<file path="src/rtl/ps2_drum_key_decoder_pkg.sv">
// Shared scancode constants and parser state type for the PS/2 drum-key decoder.
package ps2_drum_key_decoder_pkg;

  localparam logic [7:0] SC_EXT   = 8'hE0;
  localparam logic [7:0] SC_BREAK = 8'hF0;
  localparam logic [7:0] SC_BAT   = 8'hAA;
  localparam logic [7:0] SC_ERR0  = 8'h00;
  localparam logic [7:0] SC_ERRF  = 8'hFF;

  typedef enum logic [1:0] {
    ST_IDLE    = 2'd0,
    ST_EXT     = 2'd1,
    ST_BRK     = 2'd2,
    ST_EXT_BRK = 2'd3
  } parse_state_t;

  function automatic logic is_error_byte(input logic [7:0] b);
    return (b == SC_ERR0) || (b == SC_ERRF);
  endfunction

endpackage

</file>
<file path="src/rtl/ps2_key_channel.sv">
// One tracked drum key: held flag, hit hold-off counter, registered hit/release pulses.
module ps2_key_channel #(
  parameter int HOLDOFF_CYCLES = 500_000
) (
  input  logic CLOCK_50,
  input  logic reset,
  input  logic make_match,
  input  logic break_match,
  input  logic clear_all,
  output logic key_held,
  output logic key_hit,
  output logic key_release
);

  localparam int HW = (HOLDOFF_CYCLES > 0) ? $clog2(HOLDOFF_CYCLES + 1) : 1;

  logic [HW-1:0] holdoff_cnt;

  // Hold-off only gates the hit pulse; a press during hold-off still marks the key held.
  always_ff @(posedge CLOCK_50) begin
    if (reset) begin
      key_held    <= 1'b0;
      key_hit     <= 1'b0;
      key_release <= 1'b0;
      holdoff_cnt <= '0;
    end else begin
      key_hit     <= 1'b0;
      key_release <= 1'b0;
      if (holdoff_cnt != '0)
        holdoff_cnt <= holdoff_cnt - 1'b1;

      if (clear_all) begin
        key_held <= 1'b0;
      end else if (make_match && !key_held) begin
        key_held <= 1'b1;
        if (holdoff_cnt == '0) begin
          key_hit     <= 1'b1;
          holdoff_cnt <= HW'(HOLDOFF_CYCLES);
        end
      end else if (break_match && key_held) begin
        key_held    <= 1'b0;
        key_release <= 1'b1;
      end
    end
  end

endmodule

</file>
<file path="src/rtl/ps2_drum_key_decoder.sv">
// PS/2 scancode parser (E0/F0 prefixes, BAT, error bytes, prefix timeout) feeding
// NUM_KEYS independent key channels.
module ps2_drum_key_decoder
  import ps2_drum_key_decoder_pkg::*;
#(
  parameter int                      NUM_KEYS       = 4,
  parameter logic [NUM_KEYS*9-1:0]   KEY_CODES      = {9'h02B, 9'h023, 9'h01B, 9'h01C},
  parameter int                      HOLDOFF_CYCLES = 500_000,
  parameter int                      TIMEOUT_CYCLES = 100_000
) (
  input  logic                CLOCK_50,
  input  logic                reset,
  input  logic [7:0]          rx_data,
  input  logic                rx_valid,
  output logic [NUM_KEYS-1:0] key_held,
  output logic [NUM_KEYS-1:0] key_hit,
  output logic [NUM_KEYS-1:0] key_release,
  output logic                proto_err
);

  localparam int TW = (TIMEOUT_CYCLES > 1) ? $clog2(TIMEOUT_CYCLES + 1) : 1;

  parse_state_t        state, next_state;
  logic [TW-1:0]       timeout_cnt;
  logic                timeout_hit;
  logic                do_make, do_break, ev_ext, clear_all, err_next;
  logic [NUM_KEYS-1:0] code_match;

  // Expiry fires only on an idle cycle; a byte arriving on that cycle wins.
  assign timeout_hit = (state != ST_IDLE) && !rx_valid &&
                       (timeout_cnt == TW'(TIMEOUT_CYCLES - 1));

  always_ff @(posedge CLOCK_50) begin
    if (reset) begin
      state       <= ST_IDLE;
      timeout_cnt <= '0;
      proto_err   <= 1'b0;
    end else begin
      state     <= next_state;
      proto_err <= err_next;
      if (state == ST_IDLE || rx_valid || timeout_hit)
        timeout_cnt <= '0;
      else
        timeout_cnt <= timeout_cnt + 1'b1;
    end
  end

  always_comb begin
    next_state = state;
    do_make    = 1'b0;
    do_break   = 1'b0;
    ev_ext     = 1'b0;
    clear_all  = 1'b0;
    err_next   = 1'b0;
    if (timeout_hit) begin
      next_state = ST_IDLE;
      err_next   = 1'b1;
    end else if (rx_valid) begin
      case (state)
        ST_IDLE: begin
          if (rx_data == SC_EXT)            next_state = ST_EXT;
          else if (rx_data == SC_BREAK)     next_state = ST_BRK;
          else if (rx_data == SC_BAT)       clear_all  = 1'b1;
          else if (is_error_byte(rx_data))  err_next   = 1'b1;
          else                              do_make    = 1'b1;
        end
        ST_EXT: begin
          if (rx_data == SC_BREAK) begin
            next_state = ST_EXT_BRK;
          end else if (rx_data != SC_EXT) begin
            next_state = ST_IDLE;
            if (is_error_byte(rx_data)) begin
              err_next = 1'b1;
            end else begin
              do_make = 1'b1;
              ev_ext  = 1'b1;
            end
          end
        end
        ST_BRK: begin
          if (rx_data == SC_EXT) begin
            next_state = ST_EXT;
            err_next   = 1'b1;
          end else if (rx_data != SC_BREAK) begin
            next_state = ST_IDLE;
            if (is_error_byte(rx_data)) err_next = 1'b1;
            else                        do_break = 1'b1;
          end
        end
        ST_EXT_BRK: begin
          next_state = ST_IDLE;
          if (rx_data == SC_EXT || rx_data == SC_BREAK || is_error_byte(rx_data)) begin
            err_next = 1'b1;
          end else begin
            do_break = 1'b1;
            ev_ext   = 1'b1;
          end
        end
        default: next_state = ST_IDLE;
      endcase
    end
  end

  // Every channel whose code matches fires, so duplicate codes drive several channels.
  for (genvar i = 0; i < NUM_KEYS; i++) begin : g_chan
    assign code_match[i] = (KEY_CODES[9*i +: 9] == {ev_ext, rx_data});

    ps2_key_channel #(
      .HOLDOFF_CYCLES(HOLDOFF_CYCLES)
    ) u_chan (
      .CLOCK_50   (CLOCK_50),
      .reset      (reset),
      .make_match (do_make & code_match[i]),
      .break_match(do_break & code_match[i]),
      .clear_all  (clear_all),
      .key_held   (key_held[i]),
      .key_hit    (key_hit[i]),
      .key_release(key_release[i])
    );
  end

endmodule

</file>
<file path="config.mk">
export PLATFORM = ihp-sg13g2
export DESIGN_NAME = ps2_drum_key_decoder
export DESIGN_NICKNAME = d
export VERILOG_FILES = /design/src/rtl/ps2_drum_key_decoder_pkg.sv /design/src/rtl/ps2_key_channel.sv /design/src/rtl/ps2_drum_key_decoder.sv
export SDC_FILE = /design/constraint.sdc
export NUM_CORES = 1
export LEC_CHECK = 0
export ABC_AREA = 0
export BUFFER_PORTS_ARGS = -buffer_cell sg13g2_buf_2
export CAP_MARGIN = 20
export CORE_UTILIZATION = 40
export CTS_CLUSTER_SIZE = 5
export DETAILED_ROUTE_END_ITERATION = 12
export PLACE_DENSITY = 0.6
export SETUP_SLACK_MARGIN = 0.3
export SLEW_MARGIN = 15
export SYNTH_ARGS = -nofsm -noshare
export SYNTH_HDL_FRONTEND = slang
export SYNTH_SLANG_ARGS = --single-unit
</file>
<file path="constraint.sdc">
create_clock -name CLOCK_50 -period 2.2 [get_ports CLOCK_50]
set_clock_uncertainty 0.2 [all_clocks]
set_input_delay 0.33 -clock CLOCK_50 [delete_from_list [all_inputs] [get_ports CLOCK_50]]
set_output_delay 0.33 -clock CLOCK_50 [all_outputs]
set_load 0.1 [all_outputs]
</file>
---- Yosys cells after proc, flatten, opt, wreduce, memory -nomap -nowiden ----
Index checks and enable logic that the tools add are counted.
storage, ports and cells
  word-level logic and storage cells ...... 175
  bits of input ports ..................... 11
  register bits after elaboration ......... 108
cells by class
  bitwise gates (word level) .............. 12
  add/sub/neg operators ................... 5
  equal/unequal tests ..................... 17
  reduce and logical (&&, ||, !) cells .... 47
  muxes and demuxes ....................... 75
operators with widths
  kind                   count
  $mux 19                16
  $logic_not 19->1       4
  $reduce_bool 19->1     4
  $sub 19x1->19 const B  4
  $mux 1                 48
  $eq 8x8->1 const B     4
  $reduce_or 3->1        8
  $eq 5x9->1 const A     2
  $eq 6x9->1 const A     2
  $add 17x1->17 const B  1
  $eq 17x17->1 const B   1
  $ne 8x8->1 const B     2
  $mux 2                 6
  $logic_and 1x1->1      10
  $reduce_bool 2->1      5
  $and 1x1->1            8
  $logic_not 8->1        1
  $pmux 2 s4             1
  $ne 3x3->1 const B     2
  $pmux 1 s2             3
  $reduce_or 2->1        3
  $logic_not 1->1        5
  $logic_or 1x1->1       5
  $eq 2x2->1 const B     2
  6 further kinds        9

---- Depth between registers and ports, before layout ----
Gate-level depths: netlist (run 1).
  depth after elaboration ................. 13
  depth in mapped cells ................... 8
  gate-level depth less buffers ........... 5

---- By module ----
A second synthesis (run 1) with hierarchy kept.
second synthesis, totals
  cell total of the unflattened synthesis .. 566
  area, all modules ....................... 9897.5 µm²
by module, submodules not included
  module                area each (µm²)  seq. area each (µm²)  cells each  times used
  ps2_key_channel       1923.3           1077.8                105         4
  ps2_drum_key_decoder  2204.4           979.8                 146         1

---- Worst setup path after synthesis (run 1) ----
OpenSTA, ideal clock, no wires.
  kind .................................... input-to-reg
  start ................................... input rx_data[4]
  end ..................................... register g_chan[3].u_chan.holdoff_cnt[15]
  stages on the path ...................... 8
  setup slack ............................. 0.713 ns
  data arrival time ....................... 1.164 ns
  data required time ...................... 1.877 ns
  setup time .............................. 0.123 ns
  cell sequence ........................... buf_4 or2_1 or4_1 buf_4 nor3_1 o21ai_1 buf_2 a21oi_1
between the ends
  cells in the longest elaborated chain, start to end .. 13
ends and longest elaborated chain
  element                                               RTL line                                                 source
  from (decl)                                           ps2_drum_key_decoder.sv:13                               input logic [7:0] rx_data,
  $eq 8x8->1 / $logic_not 8->1 (equally long branches)  ps2_drum_key_decoder_pkg.sv:18                           return (b == SC_ERR0) || (b == SC_ERRF);
  $logic_or 1x1->1                                      ps2_drum_key_decoder_pkg.sv:18
  $mux 1                                                ps2_drum_key_decoder.sv:64, ps2_drum_key_decoder.sv:72
  $mux 1 (on tied branches)                             ps2_drum_key_decoder.sv:70, ps2_drum_key_decoder.sv:63
  $mux 1 (on tied branches)                             ps2_drum_key_decoder.sv:68, ps2_drum_key_decoder.sv:62
  $pmux 1 s2 / $mux 1 (equally long branches)           ps2_drum_key_decoder.sv:59, ps2_drum_key_decoder.sv:61
  $mux 1 / $pmux 1 s2 (equally long branches)           ps2_drum_key_decoder.sv:58, ps2_drum_key_decoder.sv:59
  $mux 1 (on tied branches)                             ps2_drum_key_decoder.sv:55, ps2_drum_key_decoder.sv:58
  $eq 6x9->1 / $mux 1 (equally long branches)           ps2_drum_key_decoder.sv:106, ps2_drum_key_decoder.sv:55
  $and 1x1->1                                           ps2_drum_key_decoder.sv:113                              .make_match (do_make & code_match[i]),
  $logic_and 1x1->1                                     ps2_key_channel.sv:34                                    end else if (make_match && !key_held) begin
  $mux 19                                               ps2_key_channel.sv:34
  $mux 19 *                                             ps2_key_channel.sv:32                                    if (clear_all) begin
  to (signal assigned)                                  ps2_key_channel.sv:30                                    holdoff_cnt <= holdoff_cnt - 1'b1;
  to (signal assigned)                                  ps2_key_channel.sv:38                                    holdoff_cnt <= HW'(HOLDOFF_CYCLES);
  to (decl)                                             ps2_key_channel.sv:17                                    logic [HW-1:0] holdoff_cnt;
Every way passes the cells marked *; elsewhere a longest branch is shown, timed or not.
A chain may end at the register's enable or synchronous reset.

---- Worst setup path after layout (run 1) ----
  start ................................... register g_chan[2].u_chan.holdoff_cnt[0]
  end ..................................... register g_chan[2].u_chan.holdoff_cnt[8]
between the ends
  cells in the longest elaborated chain, start to end .. 5
ends and longest elaborated chain
  element                                                     RTL line                                      source
  from (decl)                                                 ps2_key_channel.sv:17
  from (signal assigned)                                      ps2_key_channel.sv:30
  from (signal assigned)                                      ps2_key_channel.sv:38
  $sub 19x1->19 / $reduce_bool 19->1 (equally long branches)  ps2_key_channel.sv:30, ps2_key_channel.sv:29
  $mux 19                                                     ps2_key_channel.sv:29                         if (holdoff_cnt != '0)
  $mux 19                                                     ps2_key_channel.sv:36                         if (holdoff_cnt == '0) begin
  $mux 19                                                     ps2_key_channel.sv:34
  $mux 19 *                                                   ps2_key_channel.sv:32
Marked as above.

==> implementation parameters, run 1 <==
Parameter                              Value

Power
  P_leak ... a little over 800 nW
  Highest ir drop seen on vdd ... roughly 7.5 mV
  Power density of the placed cells ... about 550 nW/um2

GRT
  Pin count of the biggest net entering global routing ... 17
  Vias in the first global route ... between 3,000 and 4,000
  Wire length of the first global-routing pass ... around 22,000 um
  Antenna violations before repair ... 0
  Total Routing Usage GR ... 5.27%
  Total congestion overflow after global routing ... 0

Route
  Average via count per standard cell ... 5.58
  WL Metal2 ... between 6000 and 7000 um
  Routed wl Metal3 ... around 6000 um
  Count of routing violations after the opening detailed-route iteration ... approximately 140
  Routed Wire Length ... around 13,000 um
  Detail Route Metal4 WL ... ~44 um
  Routed len/inst ... approximately 20 um
  Number of antenna-violating nets in the routed design ... 0
  Drc violations ... 0
  Number of iterations in the first detailed-routing pass ... 4
  Via count ... roughly 3,700

CTS
  CTS Root Buffer Type ... sg13g2_buf_8
  CTS hold repair buffers ... 0
  Skew-Pair Late Insertion Delay ... about 0.30 ns
  TritonCTS buffer count ... 17
  Sink Count ... about 110
  Total of cells resized after clock tree synthesis ... 0
  CTS H-Tree Depth ... 4
  Clk pin slew, worst setup/hold paths ... 0.03 ns
  Number of buffers added for setup after CTS ... 0
  Clock tree from TritonCTS ... done
  Number of buffers on the longest clock path ... 2

STA
  Max-slew violation count ... 0
  Shortest period the worst path allows ... 1.65 ns
  Worst Tran Pin Value ... approximately 0.33 ns
  RSZ-0062 raised after global routing ... false
  Maximum clock frequency ... between 600 and 700 MHz
  Pins over their fanout limit ... 1
  Worst slew slack as a fraction of its limit ... between 80% and 90%
  Final setup TNS ... 0 ns
  Final setup violation count ... 0
  Period utilisation layout ... between 70% and 80%
  Hold violation count in the final report ... 0
  Worst hold slack after final layout ... ~0.018 ns

Critical path
  Timing endpoint of the critical path ... g_chan[2].u_chan.holdoff_cnt[8]$_SDFF_PP0_
  Worst path arrival time ... approximately 1.6 ns
  Critical path start-end classification ... reg -> reg
  Worst-case register-to-register setup slack ... roughly 0.55 ns
  Kind of end point of the critical path ... flop
  Endpoint of the most critical register-to-register path ... g_chan[2].u_chan.holdoff_cnt[8]$_SDFF_PP0_
  Worst R2R Start ... g_chan[2].u_chan.holdoff_cnt[0]$_SDFF_PP0_
  Launching instance or port of the critical path ... g_chan[2].u_chan.holdoff_cnt[0]$_SDFF_PP0_
  Worst path required time ... about 2.2 ns
  Sort of element at the start of the critical path ... flop
  Crit-path max FO ... 6
  Worst R2R Path Depth ... 5

Floorplanning
  Core Box Area ... 23,400 um2
  I/O pin cnt ... 24
  Horiz. Die Dim ... approximately 190 um
  Effective utilization at floorplan ... 41.1%
  Total die area ... around 36,000 um2
  Chip height ... 190 um
  Number of rows in the core area ... 40
  Tap Cells ... 0

Placement
  Number of cells in the design after placement ... 647
  Final Wtd Congestion ... a little under 0.5
  Detailed placement HPWL ... between 10,000 and 15,000 um
  Number of input and output port buffers inserted ... 23
  Placed cell areas ... 10,300 um2

Synth
  Avg Synthesized Cell Area ... approximately 18 um2
  Yosys warning total ... 1
  Netlist Area Pre-Place ... ~9600 um2
  Syn Inst Count ... between 500 and 600
  Sequential cell area fraction in the yosys report ... around 55%
  Number of synthesized register bits ... about 110
  Yosys cell types ... 36

Job
  Max-cap violations ... 0

Hold path
  Path class of the lowest-slack min-delay path ... in -> reg

Outcome
  Result of the run ... complete, but fails checks
  Violated checks ... max-fanout violations

Cells and area
  Number of antenna cells inserted ... 0
  # fillers ... ~1,400
  NumNets Final ... 677
  Share of the core filled with cells ... a little under half
  Area of all placed cells without fillers ... 11,100 um2
  Number of standard cells in the final layout excluding fillers ... between 600 and 700
  Area growth, synth to finish ... 15.4%
  Fraction of layout cells with a size suffix above 1 ... 8.53%
-- sequential cells by signal, summed over array words and instances, names as in the netlist --
signal / count
g_chan.u_chan.holdoff_cnt: 76
timeout_cnt: 17
g_chan.u_chan.key_held: 4
g_chan.u_chan.key_hit: 4
g_chan.u_chan.key_release: 4
state: 2
proto_err: 1
-- layer usage --
layer | vias up | GRT usage [%] | share of wire (%)
Metal1 | 2060 | - | -
Metal2 | 1646 | 12.6 | 53
Metal3 | 24 | 8.85 | 46
Metal4 | 0 | 0 | 0.34
Metal5 | - | 0 | 0
-- cells by family (layout without fill, tap and decap cells) --
kind of cell / count (synthesis) / after routing / share of synthesized area [%]
multiplexers: 1 / 1 / 0.189
XOR/XNOR: 50 / 50 / 7.56
AO/OA/AOI/OAI: 72 / 72 / 6.99
buffers and inverters: 49 / 70 / 4.63
AND/OR/NAND/NOR: 259 / 259 / 25.5
flip-flops: 108 / 108 / 55.1
other: 1 / 108 / 0.0756
-- synthesized netlist by cell type --
cell type / number / area share (%)
sg13g2_nand4_1: 11 / 1.2
sg13g2_inv_2: 1 / 0.076
sg13g2_buf_2: 8 / 0.76
sg13g2_and4_1: 4 / 0.60
sg13g2_and3_1: 1 / 0.13
sg13g2_xnor2_1: 22 / 3.3
sg13g2_nor2_2: 1 / 0.11
sg13g2_nor3_2: 3 / 0.51
sg13g2_nor4_2: 7 / 1.6
sg13g2_a21o_1: 3 / 0.40
sg13g2_nand2_2: 2 / 0.23
sg13g2_or4_1: 8 / 1.2
sg13g2_or3_1: 8 / 1.1
sg13g2_or2_2: 2 / 0.23
sg13g2_nand3_1: 14 / 1.3
sg13g2_a22oi_1: 1 / 0.11
sg13g2_tiehi: 1 / 0.076
sg13g2_xor2_1: 28 / 4.2
sg13g2_or2_1: 16 / 1.5
sg13g2_inv_1: 14 / 0.79
sg13g2_buf_4: 7 / 1.1
sg13g2_nand2_1: 34 / 2.6
sg13g2_and2_1: 2 / 0.19
sg13g2_nand3b_1: 8 / 1.1
sg13g2_a21oi_1: 35 / 3.3
sg13g2_nor2_1: 75 / 5.7
sg13g2_buf_1: 16 / 1.2
sg13g2_nor2b_1: 12 / 1.1
sg13g2_dfrbpq_1: 108 / 55
sg13g2_nor3_1: 24 / 2.3
sg13g2_nand2b_1: 13 / 1.2
sg13g2_nor4_1: 14 / 1.6
sg13g2_o21ai_1: 32 / 3.0
sg13g2_buf_8: 3 / 0.74
sg13g2_a221oi_1: 1 / 0.15
sg13g2_mux2_1: 1 / 0.19
-- critical path, cell delays in order (launching register included) --
cell	delay (ns)
sg13g2_dfrbpq_1	0.21
sg13g2_nor4_2	0.25
sg13g2_nand4_1	0.23
sg13g2_or4_1	0.27
sg13g2_o21ai_1	0.27
sg13g2_nor2_1	0.09
-- where the power goes --
group          internal [W]  switching, W
Sequential          0.00316      0.000187
Combinational      0.000499      0.000621
Clock               0.00109      0.000547
Total               0.00476       0.00135
-- area by class of cell --
class                   instances  area (um2)  area share (%)
clock inverters                 4        21.8           0.197
flip-flops and latches        108        5290            47.8
repair buffers                 34         290            2.62
clock buffers                  17         749            6.76
tie cells                     108         784            7.08
inverters                      15        83.5           0.753
multi-input cells             382        3860            34.8
-- stage by stage --
step / setup WS (ns) / total power, W
after floorplan: 0.713 / 0.00431
after global placement: 0.509 / 0.00446
after detailed placement: 0.458 / 0.00449
after CTS: 0.544 / 0.00616
after global routing: 0.419 / 0.00641
final: 0.548 / 0.00611
-- worst min path at each step --
| stage | start | endpoint | slack [ns] | cells past startpoint |
|---|---|---|---|---|
| after floorplan | g_chan[1].u_chan.holdoff_cnt[0]$_SDFF_PP0_ | g_chan[1].u_chan.holdoff_cnt[0]$_SDFF_PP0_ | 0.05 | 1 |
| after global placement | g_chan[1].u_chan.holdoff_cnt[0]$_SDFF_PP0_ | g_chan[1].u_chan.holdoff_cnt[0]$_SDFF_PP0_ | 0.08 | 1 |
| after detailed placement | g_chan[1].u_chan.holdoff_cnt[0]$_SDFF_PP0_ | g_chan[1].u_chan.holdoff_cnt[0]$_SDFF_PP0_ | 0.08 | 1 |
| after CTS | reset | g_chan[0].u_chan.holdoff_cnt[17]$_SDFF_PP0_ | 0.008 | 2 |
| after global routing | reset | g_chan[0].u_chan.holdoff_cnt[18]$_SDFF_PP0_ | 0.01 | 2 |
| final | reset | g_chan[0].u_chan.holdoff_cnt[17]$_SDFF_PP0_ | 0.02 | 2 |
-- cells in the final DEF, fill, tap and decap left out, drive strengths merged, types with 13 or more instances in the layout --
cell	netlist	routed
tiehi	1	108
nor2	76	76
nand2	36	36
dfrbpq	108	108
o21ai	32	32
inv	15	19
or2	18	18
nand3	14	14
xor2	28	28
xnor2	22	22
nand2b	13	13
nor3	27	27
nor4	21	21
a21oi	35	35
buf	34	51
(Power assumes the default switching activity.)
==> inputs of run 2 (changes only) <==
ABC_AREA = 1   (was 0)
PLACE_DENSITY = 0.63   (was 0.6)
clock period = 1.45 ns   (was 2.2 ns; I/O delays follow)
==> run 2 against run 1 <==
Net effect:
- the run ends with max-fanout violations, negative setup slack unresolved
- core utilization is 14 points higher
- maximum frequency is 9.3% lower
- global-route usage is 1.3 points higher
- sequential power is 50% higher
- synthesized cell count is 14% higher
- final cell count is 51% higher
- cell area is 29% higher
- clock power is 57% higher
- critical path type unchanged
==> implementation parameters, run 2 <==
Parameter                              Value

Cells and area
  NumNets Final ... 1,013 (+50%)
  Number of antenna cells inserted ... 0 (unchanged)
  Max reg flops ... 76 (unchanged)
  Area growth, synth to finish ... 51.0%
  Share of the core filled with cells ... 61.7% (+14 points)
  Register ranked first by flip-flop count ... g_chan.u_chan.holdoff_cnt
  Registers with the highest flip-flop counts ... g_chan.u_chan.holdoff_cnt x76, timeout_cnt x17
  Commonest cells after routing, fill and taps aside ... 233 x sg13g2_buf_1, 108 x sg13g2_tiehi, 98 x sg13g2_dfrbpq_1
  Area of all placed cells without fillers ... 14,300 um2 (+29%)
  Commonest non-fill, non-tap cell in the layout ... sg13g2_buf_1
  Fraction of layout cells with a size suffix above 1 ... 26.5% (+18 points)

Synth
  Largest cells by area after synthesis ... sg13g2_dfrbpq_1 56%, sg13g2_nor2_1 7.2%, sg13g2_nand2_1 6.0%
  Cell type contributing the most total cell area after synthesis ... sg13g2_dfrbpq_1
  Netlist Area Pre-Place ... 9460 um2 (-1.5%)
  Yosys cell types ... 27 (-25%)
  Syn Inst Count ... 614 (+14%)
  Sequential cell area fraction in the yosys report ... 55.9% (+0.85 points)
  Avg Synthesized Cell Area ... 15.4 um2 (-13%)
  Commonest cells post-synth ... 108 x sg13g2_dfrbpq_1, 94 x sg13g2_nor2_1, 89 x sg13g2_inv_1
  Yosys top cell area share ... 55.9% (+0.85 points)
  Cell with the most instances after synthesis ... sg13g2_dfrbpq_1
  Dominant register cell in the synthesized netlist ... sg13g2_dfrbpq_1
  Yosys warning total ... 1 (unchanged)
  Number of synthesized register bits ... 108 (unchanged)

STA
  Final setup TNS ... -23.45 ns (-23.45 ns)
  Worst setup slack after layout ... -0.371 ns (-0.920 ns)
  Worst slew slack as a fraction of its limit ... 91.5% (+4.5 points)
  Pins over their fanout limit ... 1 (unchanged)
  Hold violation count in the final report ... 0 (unchanged)
  Max-slew violation count ... 0 (unchanged)
  Maximum clock frequency ... 549 MHz (-9.3%)
  Final setup violation count ... 90 (+90)
  Shortest period the worst path allows ... 1.82 ns (+0.170 ns)
  Period utilisation layout ... 126% (+51 points)
  Worst Tran Pin Value ... 0.212 ns (-0.113 ns)
  RSZ-0062 raised after global routing ... true

Placement
  Detailed placement HPWL ... 11,200 um (+10%)
  Number of input and output port buffers inserted ... 23 (unchanged)
  Setup slack after placement ... -0.375 ns (-0.832 ns)
  Placed cell areas ... 11,600 um2 (+13%)
  Final Wtd Congestion ... 0.500 (+1.1%)

Floorplanning
  Effective utilization at floorplan ... 40.8% (-0.24 points)
  I/O pin cnt ... 24 (unchanged)
  Number of rows in the core area ... 40 (unchanged)
  Chip height ... 189 um (-0.62%)
  Core Box Area ... 23,200 um2 (-0.93%)
  Total die area ... 35,600 um2 (-1.2%)
  Tap Cells ... 0 (unchanged)
  Horiz. Die Dim ... 189 um (-0.62%)

Route
  Number of antenna-violating nets in the routed design ... 0 (unchanged)
  Routed Wire Length ... 17,100 um (+31%)
  Routed len/inst ... 16.9 um (-14%)
  Via count ... 4,895 (+31%)
  Number of iterations in the first detailed-routing pass ... 4 (unchanged)
  Drc violations ... 0 (unchanged)
  Average via count per standard cell ... 4.84 (-13%)
  Count of routing violations after the opening detailed-route iteration ... 204 (+51%)

CTS
  Skew-Pair Late Insertion Delay ... 0.31 ns (about the same)
  Sink Count ... 108 (unchanged)
  Clk pin slew, worst setup/hold paths ... 0.03 ns (about the same)
  Number of buffers on the longest clock path ... 2 (unchanged)
  CTS Root Buffer Type ... sg13g2_buf_8
  TritonCTS buffer count ... 17 (unchanged)
  CTS H-Tree Depth ... 4 (unchanged)
  Clock tree from TritonCTS ... done

Power
  Proportion of power drawn by the clock network ... 24.5% (-2.4 points)
  P_leak ... 646 nW (-21%)
  Power density of the placed cells ... 738 nW/um2 (+34%)
  Highest ir drop seen on vdd ... 11.9 mV (+59%)
  Internal power component ... 0.00794 W (+67%)
  Power dissipated by switching net loads ... 0.00259 W (+91%)
  Comb power frac ... 27.9% (+9.6 points)
  Share of power burned in registers ... 47.6% (-7.2 points)
  Sw frac ... 24.6% (+2.4 points)

Critical path
  Kind of end point of the critical path ... flop
  Sort of element at the start of the critical path ... flop
  Critical path start-end classification ... reg -> reg
  Crit-path max FO ... 3 (-3)
  Worst path required time ... 1.44 ns (-0.73 ns)
  Worst path arrival time ... 1.81 ns (+0.19 ns)

GRT
  Total congestion overflow after global routing ... 0 (unchanged)
  Vias in the first global route ... 4,897 (+27%)
  Total Routing Usage GR ... 6.56% (+1.3 points)
  Pin count of the biggest net entering global routing ... 17 (unchanged)
  Antenna violations before repair ... 0 (unchanged)
  Wire length of the first global-routing pass ... 27,600 um (+24%)

Hold path
  Path class of the lowest-slack min-delay path ... in -> reg

Job
  Max-cap violations ... 0 (unchanged)

Outcome
  Result of the run ... complete, but fails checks
  Violated checks ... max-fanout violations, negative setup slack
==> run 2: power by group through the flow <==
| stage | Sequential (W) | Clock [W] | Combinational [W] |
|---|---|---|---|
| 2_1_floorplan | 0.00502 | 0 | 0.00143 |
| 3_3_place_gp | 0.00502 | 0 | 0.00206 |
| 3_5_place_dp | 0.00504 | 0 | 0.00212 |
| 4_1_cts | 0.00500 | 0.00264 | 0.00262 |
| 5_1_grt | 0.00505 | 0.00276 | 0.00326 |
| 6_report | 0.00501 | 0.00258 | 0.00294 |
==> run 2: cell type report <==
type | count | area (um2)
Clock buffer | 25 | 807
Tie cell | 108 | 784
Sequential cell | 108 | 5310
Inverter | 92 | 559
Clock inverter | 4 | 21.8
Multi-Input combinational cell | 392 | 4170
Fill cell | 1198 | 8880
Timing Repair Buffer | 283 | 2630
==> run 2: final timing paths <==
path              slack, ns                                     endpoint  cells after the start                                   startpoint
setup / recovery      -0.37   g_chan[3].u_chan.holdoff_cnt[5]$_SDFF_PP0_                     18   g_chan[3].u_chan.holdoff_cnt[0]$_SDFF_PP0_
hold / removal         0.02          g_chan[1].u_chan.key_hit$_SDFF_PP0_                      4                                        reset
setup reg to reg      -0.37   g_chan[3].u_chan.holdoff_cnt[5]$_SDFF_PP0_                     18   g_chan[3].u_chan.holdoff_cnt[0]$_SDFF_PP0_
hold reg to reg        0.10  g_chan[2].u_chan.holdoff_cnt[18]$_SDFF_PP0_                      2  g_chan[2].u_chan.holdoff_cnt[18]$_SDFF_PP0_
==> run 2: per-stage QoR <==
stage	total power (W)	hold WS [ns]	instances
3_3_place_gp	0.00708	0.0847	868
2_1_floorplan	0.00646	0.0459	721
3_5_place_dp	0.00715	0.0949	868
5_1_grt	0.0111	0.0172	1012
4_1_cts	0.0103	0.00533	985
6_report	0.0105	0.0180	1012
==> run 2: cell families after synthesis <==
kind of cell / share of synthesized area (%)
compound gates: 7.12
xor+xnor: 2.76
buf+inv: 7.58
flops: 55.9
other cells: 0.0767
simple gates: 26.5
==> run 2: what timing repair did <==
action | in CTS | in global routing
pin swaps | 44 | 29
resized for setup | 108 | 67
endpoints found under the setup margin | 113 | 117
setup buffers | 87 | 27
hold endpoints to repair | 1 | 0
hold buffers | 1 | 0
==> run 2: layer usage <==
layer,routed length (um),vias to the layer above,global-route usage (%),share of wire (%)
Metal5,24,-,0,0.14
Metal2,10100,2064,18.2,59
Metal4,655,4,0,3.8
Metal1,-,2719,-,-
Metal3,6330,108,9.10,37
==> run 2: worst max-delay path: stages (launching register included) <==
cell and delay (ns):
sg13g2_dfrbpq_2 0.18, sg13g2_nor2_2 0.07, sg13g2_nand4_1 0.18, sg13g2_buf_1 0.12
sg13g2_buf_1 0.06, sg13g2_buf_1 0.06, sg13g2_buf_1 0.06, sg13g2_buf_1 0.06
sg13g2_buf_1 0.06, sg13g2_buf_1 0.06, sg13g2_buf_1 0.06, sg13g2_buf_1 0.06
sg13g2_buf_1 0.06, sg13g2_buf_1 0.07, sg13g2_buf_2 0.08, sg13g2_nor2_2 0.06
sg13g2_inv_2 0.04, sg13g2_a21oi_2 0.05, sg13g2_nor2b_1 0.09
==> inputs of run 3 (changes only) <==
ABC_AREA = 0   (was 1)
CORE_MARGIN = 30   (was default)
CTS_BUF_LIST = sg13g2_buf_8   (was default)
==> run 3 against run 2 <==
Net effect:
- the flow finishes with violations (max-fanout violations)
- global-route usage down 1.9 points
- count of clock-buffer cells in the layout down 8
- via count down 13%
- maximum frequency up 29%
==> implementation parameters, run 3 (synthesis results as in run 1) <==
Parameter                              Value

Outcome
  Result of the run ... complete, but fails checks
  Violated checks ... max-fanout violations

STA
  Worst Tran Pin Value ... 0.231 ns (+0.0189 ns)
  Pins over their fanout limit ... 1 (unchanged)
  Final setup TNS ... 0 ns (+23.45 ns)
  Maximum clock frequency ... 710 MHz (+29%)
  Max-slew violation count ... 0 (unchanged)
  Period utilisation layout ... 97.1% (-29 points)
  RSZ-0062 raised after global routing ... true
  Final setup violation count ... 0 (-100%)
  Worst slew slack as a fraction of its limit ... 90.8% (-0.75 points)
  Hold violation count in the final report ... 0 (unchanged)
  Shortest period the worst path allows ... 1.41 ns (-0.414 ns)

Critical path
  Critical path start-end classification ... reg -> reg
  Crit-path max FO ... 4 (+1)
  Worst path required time ... 1.37 ns (-0.07 ns)
  Top delay family on crit path ... simple AND/OR/NAND/NOR gates
  Series of cell instances along the critical path ... nor3_1 > nand4_1 > buf_2 > buf_1 > nor4_1 > xnor2_1 > nor2_1
  Count of buffering cells on the critical path with inverters included ... 2 (-11)
  Sort of element at the start of the critical path ... flop
  Worst path arrival time ... 1.33 ns (-0.48 ns)
  Highest-delay cell along the critical path ... sg13g2_dfrbpq_1
  CP peak stage delay ... 0.22 ns (+0.04 ns)
  Kind of end point of the critical path ... flop

Cells and area
  Area of all placed cells without fillers ... 12,900 um2 (-9.9%)
  Area taken by flip-flops and latches ... 5340 um2 (+0.58%)
  Area occupied by multi-input gates ... 4530 um2 (+8.7%)
  Max reg flops ... 76 (unchanged)
  NumNets Final ... 807 (-20%)
  Register ranked first by flip-flop count ... g_chan.u_chan.holdoff_cnt
  Registers with the highest flip-flop counts ... g_chan.u_chan.holdoff_cnt x76, timeout_cnt x17
  Fraction of layout cells with a size suffix above 1 ... 33.5% (+7.1 points)
  Number of antenna cells inserted ... 0 (unchanged)
  Commonest cells after routing, fill and taps aside ... 108 x sg13g2_tiehi, 87 x sg13g2_buf_1, 81 x sg13g2_dfrbpq_1
  Commonest non-fill, non-tap cell in the layout ... sg13g2_tiehi
  # fillers ... 1,288 (+7.5%)
  Area growth, synth to finish ... 34.0%
  Number of standard cells in the final layout excluding fillers ... 808 (-20%)

CTS
  Number of buffers on the longest clock path ... 2 (unchanged)
  Sink Count ... 108 (unchanged)
  TritonCTS buffer count ... 17 (unchanged)
  Skew-Pair Late Insertion Delay ... 0.24 ns (-0.07 ns)
  Clock tree from TritonCTS ... done
  Clk pin slew, worst setup/hold paths ... 0.03 ns (about the same)
  CTS H-Tree Depth ... 4 (unchanged)
  CTS Root Buffer Type ... sg13g2_buf_8

Floorplanning
  Core Box Area ... 23,400 um2 (+0.94%)
  Effective utilization at floorplan ... 41.1% (+0.24 points)
  Number of rows in the core area ... 40 (unchanged)
  Chip height ... 215 um (+14%)
  I/O pin cnt ... 24 (unchanged)
  Tap Cells ... 0 (unchanged)
  Total die area ... 46,200 um2 (+30%)
  Horiz. Die Dim ... 215 um (+14%)

GRT
  Wire length of the first global-routing pass ... 25,500 um (-7.8%)
  Pin count of the biggest net entering global routing ... 17 (unchanged)
  Antenna violations before repair ... 0 (unchanged)
  Vias in the first global route ... 4,291 (-12%)
  Total congestion overflow after global routing ... 0 (unchanged)
  Total Routing Usage GR ... 4.67% (-1.9 points)

Power
  P_leak ... 725 nW (+12%)
  Power density of the placed cells ... 752 nW/um2 (+1.9%)
  Highest ir drop seen on vdd ... 12.2 mV (+2.4%)

Route
  Count of routing violations after the opening detailed-route iteration ... 193 (-5.4%)
  Number of antenna-violating nets in the routed design ... 0 (unchanged)
  Routed Wire Length ... 16,400 um (-4.4%)
  Routed len/inst ... 20.3 um (+20%)
  Drc violations ... 0 (unchanged)
  Detail Route Metal4 WL ... 363 um (-45%)
  Routed wl Metal3 ... 6200 um (-2.1%)
  Via count ... 4,266 (-13%)
  WL Metal2 ... 9800 um (-3.0%)
  Average via count per standard cell ... 5.28 (+9.2%)
  Number of iterations in the first detailed-routing pass ... 4 (unchanged)

Placement
  Number of cells in the design after placement ... 697 (-20%)
  Final Wtd Congestion ... 0.470 (-6.1%)
  Number of input and output port buffers inserted ... 23 (unchanged)
  Detailed placement HPWL ... 11,300 um (+0.87%)
  Placed cell areas ... 11,100 um2 (-5.0%)

Hold path
  Path class of the lowest-slack min-delay path ... reg -> reg

Job
  Max-cap violations ... 0 (unchanged)
run 3: layer usage:
layer,up-vias,GRT usage (%),part of all wire [%]
Metal5,-,0,0
Metal4,0,0,2.2
Metal3,76,6.82,38
Metal2,1853,12.4,60
Metal1,2337,-,-
run 3: through the flow:
| step | util [%] | power, W | hold WS, ns | worst slack [ns] |
|---|---|---|---|---|
| 2_1_floorplan | - | 0.00679 | 0.0604 | 0.0995 |
| 3_5_place_dp | 47.3 | 0.00724 | 0.0844 | 0.00351 |
| 4_1_cts | 52.9 | 0.00931 | 0.0606 | 0.0599 |
| 6_report | 55.0 | 0.00967 | 0.0770 | 0.0423 |
| 3_3_place_gp | 47.3 | 0.00718 | 0.0836 | 0.0310 |
| 5_1_grt | 55.0 | 0.0101 | 0.0830 | -0.0613 |
run 3: cell type report:
class                           instances  share of cell area, %
Timing Repair Buffer                  164                   12.8
Tie cell                              108                   6.09
Sequential cell                       108                   41.5
Multi-Input combinational cell        382                   35.2
Clock buffer                           17                   3.12
Inverter                               15                  0.663
Clock inverter                         14                  0.592
run 3: power breakdown:
group / total [W] / internal, W / switching [W]
combinational: 0.00297 / 0.00148 / 0.00149
sequential: 0.00508 / 0.00483 / 0.000252
clock: 0.00162 / 0.000885 / 0.000733
run 3: timing repair:
item	in CTS	in global routing
hold endpoints to repair	4	0
setup buffers	51	28
setup endpoints to repair	110	110
hold buffers	1	0
gates resized for setup	77	68
cloned	0	0
pin swaps	50	56
run 3: path summary, 6_finish.rpt:
path                                                             startpoint                                           to  slack, ns  cells after the start
worst max-delay path            g_chan[2].u_chan.holdoff_cnt[10]$_SDFF_PP0_  g_chan[2].u_chan.holdoff_cnt[16]$_SDFF_PP0_       0.04                      7
worst min-delay path             g_chan[0].u_chan.holdoff_cnt[0]$_SDFF_PP0_   g_chan[0].u_chan.holdoff_cnt[0]$_SDFF_PP0_       0.08                      1
worst max register to register  g_chan[2].u_chan.holdoff_cnt[10]$_SDFF_PP0_  g_chan[2].u_chan.holdoff_cnt[16]$_SDFF_PP0_       0.04                      7
worst min register to register   g_chan[0].u_chan.holdoff_cnt[0]$_SDFF_PP0_   g_chan[0].u_chan.holdoff_cnt[0]$_SDFF_PP0_       0.08                      1
